[src/rtl/sub_serial_pkg.sv]
// Shared definitions for the bit-serial subtractor: FSM state encoding and
// counter sizing.
package sub_serial_pkg;

  typedef enum logic [1:0] {
    SUB_IDLE  = 2'd0,
    SUB_SHIFT = 2'd1,
    SUB_DONE  = 2'd2
  } sub_state_e;

  // The bit counter only has to reach W-1.
  function automatic int sub_cnt_w(input int w);
    return (w <= 2) ? 1 : $clog2(w);
  endfunction

endpackage

[src/rtl/sub_serial_if.sv]
// Handshake/operand bus of sub_serial. The Ovf line exists only when
// SUB_SERIAL_OVF_EN is defined.
interface sub_serial_if #(
  parameter int W = 4
);
  logic         i_start;
  logic [W-1:0] i_a;
  logic [W-1:0] i_b;
  logic         i_bi;
  logic [W-1:0] o_d;
  logic         o_bo;
  logic         o_busy;
  logic         o_done;
`ifdef SUB_SERIAL_OVF_EN
  logic         o_ovf;

  modport master (output i_start, i_a, i_b, i_bi,
                  input  o_d, o_bo, o_busy, o_done, o_ovf);
  modport slave  (input  i_start, i_a, i_b, i_bi,
                  output o_d, o_bo, o_busy, o_done, o_ovf);
`else
  modport master (output i_start, i_a, i_b, i_bi,
                  input  o_d, o_bo, o_busy, o_done);
  modport slave  (input  i_start, i_a, i_b, i_bi,
                  output o_d, o_bo, o_busy, o_done);
`endif
endinterface

[src/rtl/sub_serial_full_sub_1b.sv]
// One-bit full subtractor: d = a - b - br, with borrow-out.
module full_sub_1b (
  input  logic i_a,
  input  logic i_b,
  input  logic i_br,
  output logic o_d,
  output logic o_br
);
  assign o_d  = i_a ^ i_b ^ i_br;
  assign o_br = (~i_a & i_b) | (~(i_a ^ i_b) & i_br);
endmodule

[src/rtl/sub_serial.sv]
// Bit-serial subtractor D = A - B - Bi, one bit per clock, start/done handshake.
// Define SUB_SERIAL_OVF_EN to add the signed-overflow output.
module sub_serial
  import sub_serial_pkg::*;
#(
  parameter int W = 4
) (
  input  logic      i_clk,
  input  logic      i_rst,
  sub_serial_if.slave bus
);

  localparam int             CW   = sub_cnt_w(W);
  localparam logic [CW-1:0]  LAST = CW'(W - 1);

  sub_state_e    r_state;
  sub_state_e    w_next;
  logic [CW-1:0] r_cnt;
  logic [W-1:0]  r_a;
  logic [W-1:0]  r_b;
  logic [W-2:0]  r_res;
  logic          r_br;
  logic [W-1:0]  r_d;
  logic          r_bo;
  logic          r_busy;
  logic          r_done;
  logic          w_d;
  logic          w_br;
  logic          w_accept;
  logic          w_shift;
  logic          w_last;
  logic [W-1:0]  w_res;

  full_sub_1b u_fsub (
    .i_a  (r_a[0]),
    .i_b  (r_b[0]),
    .i_br (r_br),
    .o_d  (w_d),
    .o_br (w_br)
  );

  // New bit enters at the MSB; on the last shift this is the full result.
  assign w_res = {w_d, r_res};

  always_ff @(posedge i_clk) begin
    if (i_rst) r_state <= SUB_IDLE;
    else       r_state <= w_next;
  end

  always_comb begin
    w_next   = r_state;
    w_accept = 1'b0;
    w_shift  = 1'b0;
    w_last   = 1'b0;
    case (r_state)
      SUB_IDLE, SUB_DONE: begin
        if (bus.i_start) begin
          w_accept = 1'b1;
          w_next   = SUB_SHIFT;
        end else begin
          w_next   = SUB_IDLE;
        end
      end
      SUB_SHIFT: begin
        w_shift = 1'b1;
        if (r_cnt == LAST) begin
          w_last = 1'b1;
          w_next = SUB_DONE;
        end
      end
      default: w_next = SUB_IDLE;
    endcase
  end

  always_ff @(posedge i_clk) begin
    if (i_rst)         r_cnt <= '0;
    else if (w_accept) r_cnt <= '0;
    else if (w_shift)  r_cnt <= r_cnt + 1'b1;
  end

  // Datapath shift registers carry no reset; they are reloaded on every Start.
  always_ff @(posedge i_clk) begin
    if (w_accept) begin
      r_a  <= bus.i_a;
      r_b  <= bus.i_b;
      r_br <= bus.i_bi;
    end else if (w_shift) begin
      r_a   <= {1'b0, r_a[W-1:1]};
      r_b   <= {1'b0, r_b[W-1:1]};
      r_br  <= w_br;
      r_res <= w_res[W-1:1];
    end
  end

  always_ff @(posedge i_clk) begin
    if (i_rst) begin
      r_d    <= '0;
      r_bo   <= 1'b0;
      r_busy <= 1'b0;
      r_done <= 1'b0;
    end else begin
      r_busy <= (w_next == SUB_SHIFT);
      r_done <= (w_next == SUB_DONE);
      if (w_last) begin
        r_d  <= w_res;
        r_bo <= w_br;
      end
    end
  end

`ifdef SUB_SERIAL_OVF_EN
  logic r_sa;
  logic r_sb;
  logic r_ovf;

  always_ff @(posedge i_clk) begin
    if (w_accept) begin
      r_sa <= bus.i_a[W-1];
      r_sb <= bus.i_b[W-1];
    end
  end

  always_ff @(posedge i_clk) begin
    if (i_rst)       r_ovf <= 1'b0;
    else if (w_last) r_ovf <= (r_sa != r_sb) & (w_d != r_sa);
  end

  assign bus.o_ovf = r_ovf;
`endif

  assign bus.o_d    = r_d;
  assign bus.o_bo   = r_bo;
  assign bus.o_busy = r_busy;
  assign bus.o_done = r_done;

endmodule
[src/flat_wrapper.sv]
// flat-port wrapper written by rule: the top's interface ports become plain ports
module sub_serial_flat import sub_serial_pkg::*;
#(
  parameter int W = 4
)
  (i_clk, i_rst, bus_i_start, bus_i_a, bus_i_b, bus_i_bi, bus_o_d, bus_o_bo, bus_o_busy, bus_o_done);
  sub_serial_if #(.W(W)) bus_i ();
  input  logic i_clk;
  input  logic i_rst;
  input wire logic [$bits(bus_i.i_start)-1:0] bus_i_start;
  input wire logic [$bits(bus_i.i_a)-1:0] bus_i_a;
  input wire logic [$bits(bus_i.i_b)-1:0] bus_i_b;
  input wire logic [$bits(bus_i.i_bi)-1:0] bus_i_bi;
  output wire logic [$bits(bus_i.o_d)-1:0] bus_o_d;
  output wire logic [$bits(bus_i.o_bo)-1:0] bus_o_bo;
  output wire logic [$bits(bus_i.o_busy)-1:0] bus_o_busy;
  output wire logic [$bits(bus_i.o_done)-1:0] bus_o_done;
  assign bus_i.i_start = bus_i_start;
  assign bus_i.i_a = bus_i_a;
  assign bus_i.i_b = bus_i_b;
  assign bus_i.i_bi = bus_i_bi;
  assign bus_o_d = bus_i.o_d;
  assign bus_o_bo = bus_i.o_bo;
  assign bus_o_busy = bus_i.o_busy;
  assign bus_o_done = bus_i.o_done;
  sub_serial #(.W(W)) u_core (.i_clk(i_clk), .i_rst(i_rst), .bus(bus_i));
endmodule
[config.mk]
export PLATFORM = asap7
export DESIGN_NAME = sub_serial_flat
export DESIGN_NICKNAME = d
export VERILOG_FILES = /design/src/rtl/sub_serial_pkg.sv /design/src/rtl/sub_serial_if.sv /design/src/rtl/sub_serial_full_sub_1b.sv /design/src/rtl/sub_serial.sv /design/src/flat_wrapper.sv
export SDC_FILE = /design/constraint.sdc
export NUM_CORES = 1
export LEC_CHECK = 0
export BUFFER_PORTS_ARGS = -buffer_cell BUFx2_ASAP7_75t_R
export CAP_MARGIN = 10
export CORE_ASPECT_RATIO = 1.25
export CORE_MARGIN = 2
export CORE_UTILIZATION = 27
export CORNER = BC
export DETAILED_ROUTE_END_ITERATION = 16
export MAX_ROUTING_LAYER = M5
export SYNTH_ARGS = -nofsm -noshare
export SYNTH_HDL_FRONTEND = slang
export SYNTH_HIERARCHICAL = 1
export SYNTH_MINIMUM_KEEP_SIZE = 0
export SYNTH_SLANG_ARGS = --single-unit
[constraint.sdc]
# times in ps, capacitances in fF
create_clock -name i_clk -period 190 [get_ports i_clk]
set_input_delay 9.5 -clock i_clk [delete_from_list [all_inputs] [get_ports i_clk]]
set_output_delay 9.5 -clock i_clk [all_outputs]
set_load 10 [all_outputs]
### Word-level counts from Yosys, hierarchy flattened

Cells that the tools add are included.

| storage, ports and cells | value |
|---|---|
| register bits after elaboration | 23 |
| input bits | 12 |
| output and inout port bits | 7 |
| logic and storage cells | 43 |

| cells by class | value |
|---|---|
| $add $sub $neg | 1 |
| eq/ne operators | 5 |
| muxes and demuxes | 14 |
| bitwise operators | 8 |
| reduce and logical (&&, ||, !) cells | 5 |

Operators by type and width:

| operator | number |
|---|---|
| 2-to-1 mux 4 bit | 4 |
| 2-to-1 mux 1 bit | 8 |
| equality test 2 bit (second input constant) | 3 |
| equality test 2 x 1 -> 1 bit (second input constant) | 2 |
| one-hot mux 2 bit (2 select lines) | 1 |
| OR reduction 2 bit | 2 |
| NOT 1 bit | 3 |
| adder 2 x 1 -> 2 bit (second input constant) | 1 |
| AND 1 bit | 2 |
| zero test 2 bit | 1 |
| 2-to-1 mux 2 bit | 1 |
| AND reduction 2 bit | 1 |
| nonzero test 2 bit | 1 |
| bitwise XOR 1 bit | 2 |
| OR 1 bit | 1 |

### Longest topological paths before layout

Gate-level depths: netlist (run 1).

| depth | value |
|---|---|
| depth in word-level cells | 6 |
| gate-level depth with buffers | 7 |
| mapped depth without buffers | 7 |

### Cells and area by module

Netlist (run 1), hierarchy kept.

Modules (own cells, without submodules):

| module | times used | cells an instance | area each (um^2) |
|---|---|---|---|
| sub_serial | 1 | 92 | 13.093 |
| full_sub_1b | 1 | 3 | 0.350 |

### Least setup slack after synthesis (run 1)

No wires, ideal clock.

| timing path | value |
|---|---|
| path kind | register to register |
| start point | register u_core.r_a[0] |
| end point | register u_core.r_d[3], in the netlist u_core/bus.o_d[3] |
| library setup time | 12.4 ps |
| arrival | 130.6 ps |
| path slack | 47.0 ps |
| stages on the path, launching flop included | 7 |
| clock period less this slack | 143.0 ps |
| cells stage by stage | DFFHQNx1 -> INVx1 -> INVx3 -> FAx1 -> INVx1 -> AND4x2 -> AOI211x1 |

| on the way | value |
|---|---|
| cells in the longest elaborated chain, start to end | 2 |

RTL lines:

| item | line | source |
|---|---|---|
| start: declaration | sub_serial.sv:19 | `logic [W-1:0] r_a;` |
| start signal: assignment | sub_serial.sv:84 | `r_a <= bus.i_a;` |
| start signal: assignment | sub_serial.sv:88 | `r_a <= {1'b0, r_a[W-1:1]};` |
| bitwise XOR 1 bit (2 in series) | sub_serial_full_sub_1b.sv:9 | `assign o_d = i_a ^ i_b ^ i_br;` |
| via u_core.w_d | sub_serial.sv:27 | `logic w_d;` |
| end signal: assignment | sub_serial.sv:105 | `r_d <= w_res;` |
| end: declaration | sub_serial.sv:23 | `logic [W-1:0] r_d;` |

The timed path passes the listed nets, and every way through them passes these cells.
A chain may end at the register's enable or synchronous reset.

### Worst setup path in the final report (run 1)

| timing path | value |
|---|---|
| start point | register u_core.r_busy, in the netlist u_core/bus.o_busy |
| end point | output port bus_o_busy |

RTL lines:

| item | line | source |
|---|---|---|
| start: declaration | sub_serial.sv:25 | `logic r_busy;` |
| start signal: assignment | sub_serial.sv:102 | `r_busy <= (w_next == SUB_SHIFT);` |
| end: declaration | flat_wrapper.sv:16 | `output wire logic [$bits(bus_i.o_busy)-1:0] bus_o_busy;` |

No word-level cell between the ends.

==> results of run 1 <==
[cell usage in the layout, fill, tap and decap left out]
master and instances:
AND4x2 4, OA211x2 1, INVx1 19, AOI211x1 5
INVx3 2, NAND2x1 1, AND3x1 7, AND4x1 2
AO21x1 1, NOR2x1 2, OR4x1 1, BUFx3 2
AND2x4 1, AO32x1 2, INVx2 1, OR3x1 1
BUFx2 37, OA21x2 4, DFFHQNx1 21, AOI21x1 4
AO31x2 1, AO221x1 7, FAx1 1, INVx8 1
BUFx12 1
[power breakdown]
part | switching, mW | internal [mW] | leakage [nW]
clock network | 0.0518 | 0.0570 | 0.359
registers | 0.0164 | 0.207 | 3.30
logic | 0.0505 | 0.0480 | 5.43
total | 0.119 | 0.312 | 9.08
[kinds of logic (layout without fill, tap and decap cells)]
family | Yosys count | in the layout | share of synthesized area, %
AOI/OAI and AO/OA | 25 | 25 | 25.6
adders and majority gates | 1 | 1 | 1.52
buffers and inverters | 29 | 63 | 13.3
DFF | 21 | 21 | 45.6
and+or+nand+nor | 19 | 19 | 14.0
[cell type report]
cell class,count,area (um^2)
well taps,56,1.63
fillers,228,29.4
flip-flops and latches,21,6.12
inverters,23,1.18
repair buffers,36,2.65
clock buffers,4,0.452
multi-input cells,45,5.53
[tightest hold or removal path, stage by stage]
cell	delay (ps)
BUFx2	18
NAND2x1	15
AOI21x1	9
[state kept, by name, summed over array words and instances (netlist names)]
register and flops:
u_core/r_b 4, u_core/bus.o_d 4, u_core/r_a 4, u_core/r_res 3
u_core/bus.o_bo 1, u_core/r_cnt 2, u_core/bus.o_busy 1, u_core/r_br 1
u_core/bus.o_done 1
[per-layer routing]
| layer | track usage (%) | up-vias | share of wire, % |
|---|---|---|---|
| M1 | - | 393 | - |
| M2 | 6.30 | 476 | 47 |
| M3 | 4.36 | 43 | 40 |
| M4 | 1.83 | 6 | 11 |
| M5 | 0.687 | 0 | 2.4 |
| M6 | - | 0 | 0 |
| M7 | - | - | 0 |
[worst paths after layout]
path                       end  depth (start not counted)               from  slack (ps)
max                 bus_o_busy                          2  u_core/bus.o_busy          26
min          u_core/bus.o_busy                          3        bus_i_start           4
max reg2reg      u_core/r_a[3]                          4  u_core/bus.o_busy          32
min reg2reg    u_core/r_res[0]                          1    u_core/r_res[1]          39
[repair_timing]
item / CTS / global route
hold endpoints to repair: 16 / 0
hold buffers: 16 / 0
endpoints found under the setup margin: 0 / 0
[stage by stage]
stage	total power [mW]	cell area (um^2)	hold WS [ps]	util [%]	setup WS, ps
after floorplan	0.308	13.4	14.7	-	47.0
after global placement	0.320	16.0	27.0	34.0	40.2
after detailed placement	0.320	16.0	26.9	34.0	40.7
after CTS	0.434	17.6	2.91	37.4	25.0
after global routing	0.443	17.6	4.51	37.4	20.9
final	0.431	17.6	3.88	37.4	26.4
==> key figures, run 1 <==
STA
  – Clock skew: about 3.2 ps
  – RSZ-0062 raised after global routing: no
  – Final Hold Fails: 0
  – Fin. max-slew vios: 0
  – Setup violations, final: 0
  – Slew Limit Headroom: 82.7%
  – Final worst path period share: 86.1%
  – Min Tclk post-route: between 150 and 200 ps
  – Final TNS setup: 0 ps
  – Slew at the pin closest to its max-slew limit: 55.2 ps
  – Max Clk Rate: 6110 MHz

Worst setup path
  – Critical path launch point type: register
  – Worst-path maximum fanout: 9
  – Slowest-stage cell, CP: DFFHQNx1
  – Worst setup EP type: output pin
  – CP peak stage delay: 60 ps
  – Worst path buffer plus inverter count: 2
  – Data arrival, critical path: 154 ps
  – Cell Chain, Critical Path: INVx2 -> BUFx2
  – CP required: approximately 180 ps
  – Crit Path Class: reg2out
  – CP top delay family: flip-flops

Routing
  – WL per Instance: 1.32 um
  – Antenna-violating nets left: 0
  – M4 routed WL: 26 um
  – M3 Routed Length: 98 um
  – Iteration-0 DRC Markers: 5
  – TritonRoute pass-1 iters: 2
  – Drc violations: 0
  – DRT M2 WL: between 100 and 150 um
  – Via density: 4.96
  – Vias: 918
  – WL final: 245 um

Worst hold path
  – Hold Path Class: in2reg

Synth
  – Leading post-synthesis cells by cell area: DFFHQNx1, AO221x1, AOI211x1
  – Avg Inst Size Synth: 0.142 um^2
  – Syn Nets: 108
  – Ys flop type: DFFHQNx1
  – Synth cell types: 25
  – Sequential-to-total area share from yosys stat: 45.6%
  – Synth Instances: 95
  – Mapped cell area: 13.4 um^2
  – Async SR Flop Fraction: 0%
  – Post-synth top area cell: DFFHQNx1
  – Yosys top cell area share: 45.6%
  – Commonest cells in the netlist: DFFHQNx1, INVx1, AND3x1, AO221x1, AOI211x1
  – Most frequent cell after synthesis: DFFHQNx1
  – Synth warn: 34
  – Post-synthesis register bit count: 21

Clocking
  – Clk Latency, worst-skew pair: 35 ps
  – PostCTS Resize Cnt: 0
  – CTS tree: built
  – H-tree depth: 1
  – Clock Sinks: 21
  – Reg clk slew, reported paths: 25 ps
  – CTS buffer count: 3
  – Setup Buffers After CTS: 0
  – Longest Clk Path Bufs: 2
  – Root Buffer: BUFx2

Power and ir drop
  – Peak supply drop: 4080 uV
  – PwrDens: 24,500 nW/um^2
  – Total leakage power: 9.08 nW

Floorplanning
  – Rows: 28
  – Starting density of the core: 28.6%
  – Core ar.: 46.9 um^2
  – Die area: 123 um^2
  – # IOs: 19
  – Die Ht: around 12 um
  – Die span in x: 10.3 um

Final layout
  – Share of layout cells above drive strength 1: 42.6%
  – N_diodes: 0
  – P&R area growth vs syn: 30.7%
  – Finished Layout Cells: between 150 and 200
  – # nets final: 143

Placed design
  – Buffers on Ports: 18
  – Final GP Congestion: 0.583
  – Dpl cells: approximately 170
  – Final HPWL DP: 186 um

Global route
  – Overall routing resource usage: under 10%
  – Vias in the first global route: around 890
  – Global-route wire length before repair: 426 um
  – Largest net degree at the start of global routing: 13
  – GRT Residual Overflow: 0

Run
  – Maxcap violations: 0

Status
  – Status: complete, no violations
(Power assumes the default switching activity.)
==> inputs of run 2 (changes only) <==
--- a/config.mk
+++ b/config.mk
@@ -5,7 +5,7 @@
 export SDC_FILE = /design/constraint.sdc
 export NUM_CORES = 1
 export LEC_CHECK = 0
-export BUFFER_PORTS_ARGS = -buffer_cell BUFx2_ASAP7_75t_R
+export BUFFER_PORTS_ARGS = -buffer_cell BUFx4_ASAP7_75t_R
 export CAP_MARGIN = 10
 export CORE_ASPECT_RATIO = 1.25
 export CORE_MARGIN = 2
==> run 2 against run 1 <==
  * Worst setup slack got worse by 1.7 ps
  * Wire length rose by 5.3%
  * Largest power group unchanged
  * Combinational power fell by 0.9%
==> key figures, run 2 (synthesized netlist as in run 1, its figures left out) <==
Final layout
  – # nets final: ~140
  – Post-Route Utilization: 37.3%
  – Fillers: 214
  – Final Cell Area: 17.5 um^2
  – Most frequent cells in the layout: DFFHQNx1, INVx1, BUFx4
  – P&R area growth vs syn: 30.3%
  – Commonest non-fill, non-tap cell in the layout: DFFHQNx1
  – N_diodes: 0
  – Share of layout cells above drive strength 1: 38.8%

Worst setup path
  – CP peak stage delay: 60 ps
  – Reg2reg setup slack: 41 ps
  – Critical path launch point type: register
  – CP required: 181 ps
  – Reg2reg path depth: 6
  – Slowest-stage cell, CP: DFFHQNx1
  – CP top delay family: flip-flops
  – Cell Chain, Critical Path: INVx2 -> BUFx4
  – Worst r2r src: u_core/r_a[0]
  – Crit path to: bus_o_busy
  – Data arrival, critical path: 156 ps
  – Setup crit start: u_core/bus.o_busy
  – Stages on worst setup path: 2
  – Worst r2r dst: u_core/bus.o_d[3]
  – Worst setup EP type: output pin
  – Worst path buffer plus inverter count: 2
  – Crit Path Class: reg2out
  – Worst-path maximum fanout: 9

Power and ir drop
  – Sw Share: 28.0%
  – Sequential Power Share: between 50% and 60%
  – P_sw: 121 uW
  – Tot Pwr: 434 uW
  – Internal power: around 310 uW
  – Comb pwr share: 22.5%
  – Peak supply drop: 5150 uV
  – Clk network pwr share: 25.7%
  – Total leakage power: approximately 9.4 nW
  – PwrDens: 24,800 nW/um^2

Routing
  – M3 Routed Length: 111 um
  – Vias: 902
  – DRT M2 WL: 112 um
  – Antenna-violating nets left: 0
  – WL per Instance: 1.46 um
  – Iteration-0 DRC Markers: 22
  – M4 routed WL: 29 um
  – WL final: 258 um
  – Via density: 5.10
  – Top Metal Used: M5
  – Drc violations: 0
  – TritonRoute pass-1 iters: 3

STA
  – Max Clk Rate: 6050 MHz
  – Slew at the pin closest to its max-slew limit: approximately 55 ps
  – Slew Limit Headroom: 82.9%
  – Setup violations, final: 0
  – Final Hold Fails: 0
  – Final worst path period share: 87.0%
  – Min Tclk post-route: 165 ps
  – Worst hold slack: 1.46 ps
  – Clock skew: 3.34 ps
  – Final TNS setup: 0 ps
  – RSZ-0062 raised after global routing: no
  – Fin. max-slew vios: 0

Run
  – Maxcap violations: 0

Placed design
  – Final GP Congestion: 0.583
  – Buffers on Ports: 18
  – Final HPWL DP: 194 um
  – Dpl cell area: 16.5 um^2

Global route
  – Overall routing resource usage: 3.54%
  – Largest net degree at the start of global routing: 13
  – Vias in the first global route: 887
  – Global-route wire length before repair: around 420 um
  – GRT Residual Overflow: 0

Floorplanning
  – Starting density of the core: 28.6%
  – Die span in x: 10.3 um
  – # IOs: 19
  – Core ar.: 46.9 um^2
  – Die Ht: 11.9 um
  – Die area: between 100 and 150 um^2
  – Rows: 28

Clocking
  – CTS tree: built
  – H-tree depth: 1
  – Clk Latency, worst-skew pair: 36 ps
  – Root Buffer: BUFx2
  – Reg clk slew, reported paths: roughly 29 ps
  – CTS buffer count: 3
  – Longest Clk Path Bufs: 2
  – Clock Sinks: 21

Status
  – Status: complete, no violations

Worst hold path
  – Hold Path Class: in2reg
## run 2: changes by cell type in the layout (fill, tap and decap cells not counted), sizes merged
cell and change:
BUF -8
## run 2: how the worst min path moves through the flow
| stage | from | endpoint | depth (start not counted) |
|---|---|---|---|
| finish | bus_i_b[2] | u_core/r_b[2] | 3 |
| global placement | i_rst | u_core/bus.o_busy | 2 |
| CTS | bus_i_start | u_core/r_b[3] | 2 |
| floorplan | bus_i_a[3] | u_core/r_a[3] | 1 |
| global route | bus_i_b[2] | u_core/r_b[2] | 3 |
| detailed placement | i_rst | u_core/bus.o_busy | 2 |
## run 2: layout make-up
type	count	area [um^2]	share of cell area (%)
Inverter	23	1.18	6.74
Clock buffer	4	0.452	2.58
Multi-Input combinational cell	45	5.53	31.6
Sequential cell	21	6.12	35.0
Timing Repair Buffer	28	2.60	14.8
Tap cell	56	1.63	9.33
## run 2: what timing repair did
action | 4_1_cts | 5_1_grt
hold buffers | 5 | 3
endpoints found under the hold margin | 10 | 3
resized for setup | 0 | 0
setup buffers | 0 | 0
## run 2: per-stage QoR
| step | std cells | worst slack [ps] |
|---|---|---|
| finish | 177 | 24.7 |
| detailed placement | 165 | 42.0 |
| floorplan | 95 | 47.0 |
| global placement | 165 | 40.3 |
| CTS | 174 | 24.8 |
| global route | 177 | 18.2 |
## run 2: power by group through the flow
stage                     Clock (mW)  Combinational [mW]  Sequential, mW
after CTS                      0.111              0.0967           0.225
final                          0.111              0.0976           0.225
after detailed placement           0              0.0942           0.231
after floorplan                    0              0.0815           0.227
after global placement             0              0.0935           0.231
after global routing           0.117               0.102           0.226
## run 2: tightest hold or removal path, stage by stage
cell and delay, ps:
BUFx4 16, AND3x1 11, AO221x1 15
## run 2: layer usage
layer / vias to the layer above / GRT usage (%)
M1: 377 / -
M2: 478 / 6.05
M3: 41 / 4.85
M4: 6 / 1.77
M5: 0 / 0.618
M6: 0 / -
M7: - / -
==> inputs of run 3 (changes only) <==
--- a/config.mk
+++ b/config.mk
@@ -13,6 +13,7 @@
 export CORNER = BC
 export DETAILED_ROUTE_END_ITERATION = 16
 export MAX_ROUTING_LAYER = M5
+export PLACE_DENSITY = 0.46
 export SYNTH_ARGS = -nofsm -noshare
 export SYNTH_HDL_FRONTEND = slang
 export SYNTH_HIERARCHICAL = 1
==> run 3 against run 2 <==
  * Sequential cell count unchanged
  * Worst setup slack improved by 4.4 ps
  * Wire length grew 3.5%
  * Global-route usage up 0.13 points
  * Critical path type unchanged
  * Largest power group unchanged
  * Highest routed layer unchanged
==> key figures, run 3 (synthesized netlist as in run 1, its figures left out) <==
Final layout
  – Commonest non-fill, non-tap cell in the layout: DFFHQNx1
  – N_diodes: 0
  – # nets final: 134
  – Fillers: 236
  – P&R area growth vs syn: 29.7%
  – Post-Route Utilization: 37.1%
  – Most frequent cells in the layout: DFFHQNx1, INVx1, BUFx4
  – Share of layout cells above drive strength 1: a little under two fifths

Global route
  – Global-route wire length before repair: 442 um
  – GRT Residual Overflow: 0
  – Vias in the first global route: 942
  – Largest net degree at the start of global routing: 13
  – Overall routing resource usage: 3.67%

Clocking
  – Post-CTS Hold Fix Bufs: 5
  – CTS buffer count: 3
  – H-tree depth: 1
  – Root Buffer: BUFx2
  – Longest Clk Path Bufs: 2
  – Clk Latency, worst-skew pair: roughly 35 ps
  – CTS tree: built
  – PostCTS Resize Cnt: 0
  – Clock Sinks: 21
  – Setup Buffers After CTS: 0
  – Reg clk slew, reported paths: approximately 28 ps

Power and ir drop
  – PwrDens: 24,800 nW/um^2
  – Comb pwr share: 22.5%
  – Peak supply drop: 2900 uV
  – Tot Pwr: 433 uW
  – Sequential Power Share: 51.8%
  – P_sw: roughly 120 uW
  – Internal power: 312 uW
  – Clk network pwr share: 25.7%
  – Total leakage power: between 9 and 10 nW
  – Sw Share: about 28%

Worst setup path
  – Data arrival, critical path: 151 ps
  – Reg2reg path depth: 6
  – Worst-path maximum fanout: 9
  – Crit Path Class: reg2out
  – CP required: 181 ps
  – Worst setup EP type: output pin
  – Critical path launch point type: register

STA
  – Worst hold slack: 1.39 ps
  – Slew at the pin closest to its max-slew limit: 50.9 ps
  – Max Clk Rate: between 6000 and 7000 MHz
  – Setup violations, final: 0
  – Slew Limit Headroom: 84.1%
  – Final TNS setup: 0 ps
  – Final Hold Fails: 0
  – Clock skew: 2.39 ps
  – Final worst path period share: 84.7%
  – Min Tclk post-route: around 160 ps
  – RSZ-0062 raised after global routing: no
  – Fin. max-slew vios: 0

Floorplanning
  – # IOs: 19
  – Die area: 123 um^2
  – Starting density of the core: between 20% and 30%
  – Rows: 28
  – Die span in x: ~10 um
  – Core ar.: 46.9 um^2
  – Die Ht: 11.9 um

Routing
  – TritonRoute pass-1 iters: 3
  – Via density: 5.07
  – Vias: 892
  – WL per Instance: 1.52 um
  – WL final: ~270 um
  – M3 Routed Length: roughly 110 um
  – M4 routed WL: approximately 30 um
  – Drc violations: 0
  – Iteration-0 DRC Markers: 18
  – Antenna-violating nets left: 0
  – DRT M2 WL: ~120 um

Placed design
  – Buffers on Ports: 18
  – Final HPWL DP: between 200 and 250 um
  – Final GP Congestion: 0.548

Worst hold path
  – Hold Path Class: in2reg
  – Hold Crit Depth: 2

Status
  – Status: complete, no violations

Run
  – Maxcap violations: 0
run 3: power by group through the flow:
stage / registers (mW) / logic, mW / clock network, mW
2_1_floorplan: 0.227 / 0.0815 / 0
3_3_place_gp: 0.231 / 0.0944 / 0
3_5_place_dp: 0.231 / 0.0948 / 0
4_1_cts: 0.224 / 0.0977 / 0.114
5_1_grt: 0.226 / 0.103 / 0.119
6_report: 0.224 / 0.0973 / 0.111
run 3: metrics by stage:
| step | instances | instance area [um^2] | worst slack [ps] |
|---|---|---|---|
| 3_3_place_gp | 165 | 16.5 | 43.5 |
| 2_1_floorplan | 95 | 13.4 | 47.0 |
| 4_1_cts | 174 | 17.3 | 28.0 |
| 3_5_place_dp | 165 | 16.5 | 41.8 |
| 6_report | 176 | 17.4 | 29.1 |
| 5_1_grt | 176 | 17.4 | 22.7 |
run 3: layer usage:
layer  share of wire (%)  track usage, %
M2                    43            6.28
M3                    41            4.80
M4                    11            1.74
M5                   3.4            1.03
M6                     0               -
M7                     0               -
run 3: area by class of cell:
| class | instances | area [um^2] | share of cell area, % |
|---|---|---|---|
| Sequential cell | 21 | 6.12 | 35.1 |
| Multi-Input combinational cell | 45 | 5.53 | 31.7 |
| Clock buffer | 4 | 0.452 | 2.59 |
| Inverter | 23 | 1.18 | 6.77 |
| Tap cell | 56 | 1.63 | 9.36 |
| Timing Repair Buffer | 27 | 2.52 | 14.5 |
run 3: critical path, stage by stage, from the launching register on:
cell      delay, ps
DFFHQNx1         58
INVx2            25
BUFx4            32
run 3: worst paths after layout:
kind	start	end	slack, ps
worst max-delay path	u_core/bus.o_busy	bus_o_busy	29
worst min-delay path	bus_i_start	u_core/r_a[3]	1
worst max register to register	u_core/r_a[0]	u_core/bus.o_d[3]	44
worst min register to register	u_core/r_res[1]	u_core/r_res[0]	41
